## config.mk

```make
export PLATFORM = ihp-sg13g2
export DESIGN_NAME = tumble_counter
export DESIGN_NICKNAME = d
export VERILOG_FILES = /design/src/rtl/tumble_counter.sv
export SDC_FILE = /design/constraint.sdc
export NUM_CORES = 1
export LEC_CHECK = 0
export BUFFER_PORTS_ARGS = -buffer_cell sg13g2_buf_2
export CAP_MARGIN = 0
export CORE_UTILIZATION = 50
export DETAILED_ROUTE_END_ITERATION = 10
export MAX_ROUTING_LAYER = Metal4
export PLACE_DENSITY_LB_ADDON = 0.25
export SLEW_MARGIN = 0
export SYNTH_ARGS = -nofsm -noshare
export SYNTH_HDL_FRONTEND = slang
export SYNTH_SLANG_ARGS = --single-unit
```

## constraint.sdc

```tcl
create_clock -name clk -period 2 [get_ports clk]
set_input_delay 0.3 -clock clk [delete_from_list [all_inputs] [get_ports clk]]
set_output_delay 0.3 -clock clk [all_outputs]
set_load 0.005 [all_outputs]
```

## src/rtl/tumble_counter.sv

```systemverilog
// rtl/tumble_counter.sv - Turing Tumble ripple-counter board: two dispensers, bit chain and landing tray
module tumble_counter #(
    parameter int unsigned N_BITS      = 5,
    parameter int unsigned TRAY_DEPTH  = 32,
    parameter int unsigned BLUE_COUNT  = 8,
    parameter int unsigned RED_COUNT   = 8,
    parameter int unsigned INIT_BITS   = 0,
    parameter int unsigned FIRST_COLOR = 0
) (
    input  logic                                clk,
    input  logic                                rst,
    input  logic                                start,
    output logic                                stopped,
    output logic [1:0]                          stop_cause,
    output logic [TRAY_DEPTH-1:0]               tray,
    output logic [$clog2(TRAY_DEPTH+1)-1:0]     tray_size,
    output logic [N_BITS-1:0]                   bits,
    output logic [$clog2(BLUE_COUNT+1)-1:0]     blue_left,
    output logic [$clog2(RED_COUNT+1)-1:0]      red_left
);

    localparam int TW = $clog2(TRAY_DEPTH + 1);
    localparam int BW = $clog2(BLUE_COUNT + 1);
    localparam int RW = $clog2(RED_COUNT + 1);
    localparam int PW = (N_BITS > 1) ? $clog2(N_BITS) : 1;

    localparam logic [N_BITS-1:0] INIT_V    = N_BITS'(INIT_BITS);
    localparam logic [BW-1:0]     BLUE_V    = BW'(BLUE_COUNT);
    localparam logic [RW-1:0]     RED_V     = RW'(RED_COUNT);
    localparam logic              FIRST_V   = FIRST_COLOR[0];
    localparam logic [PW-1:0]     LAST_POS  = PW'(N_BITS - 1);
    localparam logic [TW-1:0]     LAST_SLOT = TW'(TRAY_DEPTH - 1);

    localparam logic [1:0] CAUSE_NONE = 2'b00;
    localparam logic [1:0] CAUSE_BLUE = 2'b01;
    localparam logic [1:0] CAUSE_RED  = 2'b10;
    localparam logic [1:0] CAUSE_FULL = 2'b11;

    typedef enum logic [2:0] {
        S_IDLE,
        S_RELEASE,
        S_ROLL,
        S_LAND,
        S_STOP
    } state_t;

    state_t                  state_q, state_d;
    logic [TRAY_DEPTH-1:0]   tray_q, tray_d;
    logic [TW-1:0]           tray_size_q, tray_size_d;
    logic [N_BITS-1:0]       bits_q, bits_d;
    logic [BW-1:0]           blue_q, blue_d;
    logic [RW-1:0]           red_q, red_d;
    logic                    req_q, req_d;
    logic                    color_q, color_d;
    logic [PW-1:0]           pos_q, pos_d;
    logic [1:0]              cause_q, cause_d;

    // One-hot mask of the bit the marble currently sits on; avoids out-of-range selects.
    logic [N_BITS-1:0]       pos_mask;
    logic                    pos_bit;

    assign pos_mask = N_BITS'(1) << pos_q;
    assign pos_bit  = |(bits_q & pos_mask);

    always_comb begin
        state_d     = state_q;
        tray_d      = tray_q;
        tray_size_d = tray_size_q;
        bits_d      = bits_q;
        blue_d      = blue_q;
        red_d       = red_q;
        req_d       = req_q;
        color_d     = color_q;
        pos_d       = pos_q;
        cause_d     = cause_q;

        case (state_q)
            S_IDLE, S_STOP: begin
                if (start) begin
                    tray_d      = '0;
                    tray_size_d = '0;
                    bits_d      = INIT_V;
                    blue_d      = BLUE_V;
                    red_d       = RED_V;
                    req_d       = FIRST_V;
                    cause_d     = CAUSE_NONE;
                    state_d     = S_RELEASE;
                end
            end
            S_RELEASE: begin
                if (!req_q && blue_q == '0) begin
                    cause_d = CAUSE_BLUE;
                    state_d = S_STOP;
                end else if (req_q && red_q == '0) begin
                    cause_d = CAUSE_RED;
                    state_d = S_STOP;
                end else begin
                    if (req_q) begin
                        red_d = red_q - RW'(1);
                    end else begin
                        blue_d = blue_q - BW'(1);
                    end
                    color_d = req_q;
                    pos_d   = '0;
                    state_d = S_ROLL;
                end
            end
            S_ROLL: begin
                if (!pos_bit) begin
                    bits_d  = bits_q | pos_mask;
                    req_d   = 1'b0;
                    state_d = S_LAND;
                end else begin
                    bits_d = bits_q & ~pos_mask;
                    if (pos_q == LAST_POS) begin
                        req_d   = 1'b1;
                        state_d = S_LAND;
                    end else begin
                        pos_d = pos_q + PW'(1);
                    end
                end
            end
            S_LAND: begin
                tray_d      = tray_q | (TRAY_DEPTH'(color_q) << tray_size_q);
                tray_size_d = tray_size_q + TW'(1);
                if (tray_size_q == LAST_SLOT) begin
                    cause_d = CAUSE_FULL;
                    state_d = S_STOP;
                end else begin
                    state_d = S_RELEASE;
                end
            end
            default: state_d = S_IDLE;
        endcase
    end

    always_ff @(posedge clk or posedge rst) begin
        if (rst) begin
            state_q     <= S_IDLE;
            tray_q      <= '0;
            tray_size_q <= '0;
            bits_q      <= INIT_V;
            blue_q      <= BLUE_V;
            red_q       <= RED_V;
            req_q       <= FIRST_V;
            color_q     <= 1'b0;
            pos_q       <= '0;
            cause_q     <= CAUSE_NONE;
        end else begin
            state_q     <= state_d;
            tray_q      <= tray_d;
            tray_size_q <= tray_size_d;
            bits_q      <= bits_d;
            blue_q      <= blue_d;
            red_q       <= red_d;
            req_q       <= req_d;
            color_q     <= color_d;
            pos_q       <= pos_d;
            cause_q     <= cause_d;
        end
    end

    assign stopped    = (state_q == S_STOP);
    assign stop_cause = cause_q;
    assign tray       = tray_q;
    assign tray_size  = tray_size_q;
    assign bits       = bits_q;
    assign blue_left  = blue_q;
    assign red_left   = red_q;

endmodule

```

==> reports/metrics.cfg, run 1 <==
[route]
vias_per_cell=6.19
vias=2468
drt-metal2-wl_um=5390
drc=0
wl_per_cell_um=25.1
ant_nets=0
drt_iter0_drc=134
drt-pass1-iter-count=4
metal3WireLength_um=4280
wl_metal4_um=358
routed_wirelength_um=10000
dr.max_layer_used=Metal4

[clocking]
cts_sinks=61
cts_buffer_depth=2
cts_hold_buffers=0
clock_latency_ps=330
cts_setup_buffers=0
cts_buffers=17
cts_root_buf=buf_4
cts_tree=done
h-tree-depth=4
ctsResizeCount=0
clkSlewWorstSetupHoldPaths_ps=30

[sta]
min_period_ps=1330
fin_skew_ps=6.35
setup-tns-final_ps=0
drv_fanout=1
hold_slack_ps=281
relSlewSlack_pct=83.8
worst_slack_ps=666
worst_pin_slew_ps=407
finalMaxSlewViolations=0
setup_violations=0
max_freq_mhz=749
hold_viol=0
fin_crit_sh_pct=66.7
rsz0062_at_grt=false

[floorplanning]
initial_utilization_pct=52.6
core_region_area_um2=10000
ioPinCount=57
dieArea_um2=19000
die_h_um=138
placement_rows=26
fp.dieW_um=138
nWellTaps=0

[synth]
netlist_area_um2=5290
syn_nets=313
ys_ff_latch=61
synth_cell_types=29
ys_seq_area_share_pct=56.5
ys_warn_count=1
avgSynthCellArea_um2=17.0
netlist_instances=310

[power_and_ir_drop]
total_power_mw=3.71
max-vdd-ir-drop_v=0.00797
leakagePower_nw=269
power_density_nw_per_um2=593

[layout]
drive_gt1_share_pct=20.3
final_nets=401
final_area_um2=6250
synthToLayoutAreaGrowth_pct=18.3
final_util_pct=62.2
n_antenna_cell=0
final_cell_count_no_fill=399

[worst_setup_path]
path_cells=buf_1, nor2_2, and2_1, buf_2
cp-start-kind=flop
cp.depth=4
rr_worst_depth=5
cp_num_buf_inv=2
cp_slowest_cell=dfrbpq_1
cp.arrival_ps=1030
critPathTopFamily=simple AND/OR/NAND/NOR gates
end_kind=output port
crit_required_ps=1700
worst-path-max-fanout=8
path_class=flop to output port
max_stage_delay_ps=180

[job]
drv_cap=0

[global_route]
gr-usage-all-layers_pct=10.4
grt_pass1_wl_um=16000
grt-ovfl-total=0
grt_pass1_vias=2454
grt_max_degree=17
antenna_found_initial=0

[place]
gp_congestion=0.624
dpl-instance-area_um2=5840
io_buffers=56
hpwl_um=7770
place_ws_ps=714
dp_cells=379

[run_status]
status=complete, but fails checks
violations=max-fanout violations

[hold_path]
hold_class=input port to asynchronous set/reset pin

[state kept, by name, indices dropped and copies added (netlist names)]
signal      flops
state_q         3
bits            5
pos_q           3
tray           32
stop_cause      2
req_q           1
red_left        4
blue_left       4
tray_size       6
color_q         1
[final cells by class]
cell class	instances	area, um^2
fillers	537	3800
flip-flops and latches	61	2990
multi-input cells	220	2070
repair buffers	81	691
clock buffers	17	392
inverters	17	92.5
clock inverters	3	16.3
[per-layer routing]
metal,up-vias,global-route usage [%]
Metal1,1291,-
Metal2,1113,19.9
Metal3,64,11.0
Metal4,0,0.219
Metal5,-,-
[worst paths after layout]
path	slack [ps]	startpoint	end
setup / recovery	670	state_q[1]	stopped
hold / removal	280	rst	bits[3]
setup reg to reg	710	state_q[0]	tray[9]
hold reg to reg	280	tray[28]	tray[28]
max in group asynchronous	1170	rst	bits[4]
min in group clk	280	tray[28]	tray[28]
[layout by cell type (no fill, tap or decap), types with 5 or more instances in the layout]
cell type and count:
a21oi_1 9, nand4_1 5, buf_8 16, nand2_1 60
a22oi_1 9, nor2_1 12, nand3b_1 6, dfrbpq_1 61
inv_1 20, nand2b_1 7, buf_1 24, mux2_1 5
buf_2 57, nor2b_1 9, o21ai_1 60, nand3_1 9
[power breakdown]
part / switching [mW] / internal [mW]
logic: 0.477 / 0.329
registers: 0.103 / 1.86
clock network: 0.333 / 0.605
[synthesized netlist by cell type]
cell	number	share of area (%)
o21ai_1	60	10
nor2b_2	1	0.24
nand2b_1	7	1.2
xor2_1	2	0.55
mux4_1	1	0.72
mux2_1	5	1.7
or2_1	1	0.17
nor3_2	3	0.93
and4_1	3	0.82
nor2_1	12	1.6
inv_1	17	1.8
dfrbpq_1	61	57
nor2_2	3	0.62
buf_2	3	0.51
a21oi_1	9	1.5
nand3b_1	6	1.4
nor3_1	2	0.34
and2_1	4	0.69
nor2b_1	9	1.5
nor4_1	3	0.62
a21o_1	4	0.96
buf_8	2	0.89
nand3_1	9	1.5
buf_4	1	0.27
nand4_1	5	1.0
nand2_1	60	8.2
buf_1	6	0.82
and3_1	2	0.48
a22oi_1	9	1.8
[cells by family (layout without fill, tap and decap cells)]
logic type / Yosys count / in the layout / share of synthesized area (%)
simple gates: 130 / 130 / 21.6
compound gates: 82 / 82 / 14.7
flops: 61 / 61 / 56.5
buf+inv: 29 / 118 / 4.26
mux: 6 / 6 / 2.44
xor+xnor: 2 / 2 / 0.549
[worst register-to-register path: stages (launching register included)]
cell and delay [ps]:
dfrbpq_1 230, nand3b_1 290, buf_1 170, nor3_2 160, nand2_1 170, o21ai_1 130
(Power assumes the default switching activity.)
==> run 2, diff against run 1 <==
- clock period: 2 -> 1.3 ns (I/O delays scaled with it)
==> reports/metrics.cfg, run 2 (synthesis gave the netlist of run 1 again) <==
[sta]
max_freq_mhz=838
drv_fanout=1
fin_skew_ps=5.96
worst_pin_slew_ps=314
rsz0062_at_grt=false
min_period_ps=1190
setup_violations=0
setup-tns-final_ps=0
fin_crit_sh_pct=91.8
finalMaxSlewViolations=0
relSlewSlack_pct=87.5
hold_viol=0

[layout]
final_common_cell=dfrbpq_1
final_cell_count_no_fill=408
final_util_pct=62.9
drive_gt1_share_pct=20.8
final_nets=410
n_antenna_cell=0
synthToLayoutAreaGrowth_pct=19.7
largest_reg_flops=32
final_cell_mix=61 x dfrbpq_1, 60 x nand2_1, 60 x o21ai_1, 60 x buf_2, 30 x buf_1
final_area_um2=6330

[place]
io_buffers=56
gp_congestion=0.626
dp_cells=386
dpl-instance-area_um2=5900
hpwl_um=7860

[route]
vias=2524
drt-metal2-wl_um=5280
drt-pass1-iter-count=4
wl_per_cell_um=25.0
wl_metal4_um=317
dr.max_layer_used=Metal4
drt_iter0_drc=155
metal3WireLength_um=4610
routed_wirelength_um=10200
vias_per_cell=6.19
ant_nets=0
drc=0

[clocking]
cts_buffers=17
cts_sinks=61
clock_latency_ps=330
clkSlewWorstSetupHoldPaths_ps=30
cts_root_buf=buf_4
cts_tree=done
cts_buffer_depth=2
h-tree-depth=4

[power_and_ir_drop]
leakagePower_nw=269
power_density_nw_per_um2=911
total_power_mw=5.76
max-vdd-ir-drop_v=0.00849

[worst_setup_path]
cp-start-kind=flop
cp.arrival_ps=1380
crit_required_ps=1490
worst-path-max-fanout=8
end_kind=flop
path_class=flop to flop

[floorplanning]
nWellTaps=0
dieArea_um2=19000
initial_utilization_pct=52.6
fp.dieW_um=138
die_h_um=138
core_region_area_um2=10000
placement_rows=26
ioPinCount=57

[global_route]
antenna_found_initial=0
grt-ovfl-total=0
grt_max_degree=17
grt_pass1_wl_um=16300
grt_pass1_vias=2565
gr-usage-all-layers_pct=10.7

[hold_path]
hold_class=input port to asynchronous set/reset pin

[run_status]
status=complete, but fails checks
violations=max-fanout violations

[job]
drv_cap=0

## run 2: changes by cell type in the layout (fill, tap and decap cells not counted), sizes merged
cell  before  now
buf       98  107
## run 2: final cells by class
| class | instances | area [um^2] |
|---|---|---|
| Multi-Input combinational cell | 220 | 2070 |
| Fill cell | 522 | 3720 |
| Timing Repair Buffer | 90 | 762 |
| Clock buffer | 17 | 392 |
| Inverter | 17 | 94.3 |
| Clock inverter | 3 | 16.3 |
| Sequential cell | 61 | 2990 |
## run 2: where the power goes
group,internal [mW],switching [mW],total [mW]
clock,0.931,0.522,1.45
sequential,2.86,0.164,3.02
combinational,0.536,0.747,1.28
## run 2: metrics by stage
step	setup slack, ps	hold slack (ps)
4_1_cts	71.0	149
3_3_place_gp	202	273
5_1_grt	13.4	132
6_report	106	152
3_5_place_dp	159	276
2_1_floorplan	370	270
## run 2: repair_timing
action / in CTS / in global routing
hold buffers: 0 / 0
endpoints found under the setup margin: 0 / 1
setup buffers: 0 / 2
resized for setup: 0 / 0
## run 2: worst paths after layout
path	from	endpoint	slack (ps)	cells after the start
min	rst	tray_size[3]	150	2
min reg2reg	tray[7]	tray[7]	280	2
max reg2reg	state_q[1]	tray[6]	110	4
min in group clk	start	blue_left[3]	190	3
max	state_q[1]	tray[6]	110	4
max in group asynchronous	rst	tray_size[1]	770	4
## run 2: per-layer routing
layer   global-route usage [%]  vias to the layer above
Metal1                       -                     1323
Metal4                  0.0488                        0
Metal5                       -                        -
Metal3                    12.1                       49
Metal2                    19.4                     1152
## run 2: worst max-delay path, cell delays in order, from the launching register on
cell and delay (ps):
dfrbpq_1 260, nand3b_1 220, nor3_2 240, nand2_1 190, o21ai_1 140
==> run 3, diff against run 2 <==
- REMOVE_ABC_BUFFERS: default -> 1
==> reports/metrics.cfg, run 3 (synthesis gave the netlist of run 1 again) <==
[worst_setup_path]
r2r_end=tray[5]
r2r-start=state_q[1]
critPathLaunch=state_q[1]
worst-path-max-fanout=7
max_stage_delay_ps=250
rr_worst_depth=4
critPathTopFamily=simple AND/OR/NAND/NOR gates
cp-start-kind=flop
path_class=flop to flop
cp.depth=4
cp.arrival_ps=1320
cp_slowest_cell=dfrbpq_1
path_cells=nand3b_1, nor3_2, nand2_1, o21ai_1
crit_required_ps=1500
cp_num_buf_inv=0
end_kind=flop
r2r_slack_ps=170

[global_route]
grt_pass1_wl_um=16500
gr-usage-all-layers_pct=10.7
grt_max_degree=17
grt-ovfl-total=0
grt_pass1_vias=2585
antenna_found_initial=0

[sta]
max_freq_mhz=889
setup_violations=0
drv_fanout=1
hold_viol=0
worst_pin_slew_ps=303
min_period_ps=1130
finalMaxSlewViolations=0
fin_crit_sh_pct=86.6
rsz0062_at_grt=false
fin_skew_ps=3.51
relSlewSlack_pct=87.9

[floorplanning]
die_h_um=138
initial_utilization_pct=52.6
ioPinCount=57
dieArea_um2=19000
nWellTaps=0
fp.dieW_um=138
core_region_area_um2=10000
placement_rows=26

[layout]
n_antenna_cell=0
final_area_um2=6310
final_common_cell=buf_2
largest_reg_flops=32
nFillCells=513
final_cell_mix=66 x buf_2, 61 x dfrbpq_1, 60 x nand2_1, 60 x o21ai_1
final_util_pct=62.7
synthToLayoutAreaGrowth_pct=19.3
drive_gt1_share_pct=22.3
final_nets=406

[clocking]
cts_buffers=17
h-tree-depth=4
cts_tree=done
clkSlewWorstSetupHoldPaths_ps=30
clock_latency_ps=330
cts_setup_buffers=0
cts_sinks=61
cts_hold_buffers=0
cts_buffer_depth=2
ctsResizeCount=0
cts_root_buf=buf_4

[power_and_ir_drop]
leakagePower_nw=273
total_power_mw=5.77
max-vdd-ir-drop_v=0.00914
power_density_nw_per_um2=915

[route]
routed_wirelength_um=10200
vias_per_cell=6.23
drt_iter0_drc=130
ant_nets=0
vias=2515
drt-pass1-iter-count=4
drc=0
wl_per_cell_um=25.1

[place]
gp_congestion=0.600
hpwl_um=7700
io_buffers=56
dpl-instance-area_um2=5900

[hold_path]
hold_class=input port to flop
whs_path_depth=3
holdPathEnd=blue_left[3]
min_from=start

[run_status]
violations=max-fanout violations
status=complete, but fails checks

[job]
drv_cap=0

-- run 3: area by class of cell --
type                    instances  area (um^2)  share of cell area, %
clock buffers                  17          392                   6.22
clock inverters                 3         16.3                  0.259
inverters                      17         92.5                   1.47
multi-input cells             220         2070                   32.9
flip-flops and latches         61         2990                   47.4
repair buffers                 86          744                   11.8
-- run 3: routing by layer --
layer / up-vias / routed length [um] / GRT usage, % / part of all wire [%]
Metal1: 1313 / - / - / -
Metal3: 70 / 4430 / 11.7 / 44
Metal2: 1132 / 5320 / 20.0 / 52
Metal4: 0 / 408 / 0.0975 / 4.0
Metal5: - / 0 / - / 0
-- run 3: how the worst max path moves through the flow --
stage / endpoint
2_1_floorplan: bits[0]
5_1_grt: tray[12]
3_3_place_gp: tray[0]
4_1_cts: tray[9]
3_5_place_dp: tray[9]
6_report: tray[5]
-- run 3: stage by stage --
stage / setup slack, ps / TNS [ps] / std cells / hold WS (ps)
final: 175 / 0 / 404 / 174
after detailed placement: 181 / 0 / 384 / 275
after global routing: 57.2 / 0 / 404 / 172
after global placement: 222 / 0 / 384 / 272
after floorplan: -173 / -10700 / 298 / 270
after CTS: 165 / 0 / 404 / 164
-- run 3: worst reg2reg max path, stage by stage (launching register included) --
cell and delay, ps:
dfrbpq_1 250, nand3b_1 210, nor3_2 220, nand2_1 180, o21ai_1 130
-- run 3: where the power goes --
group	switching, mW	internal [mW]
combinational	0.746	0.532
sequential	0.172	2.86
clock	0.526	0.932
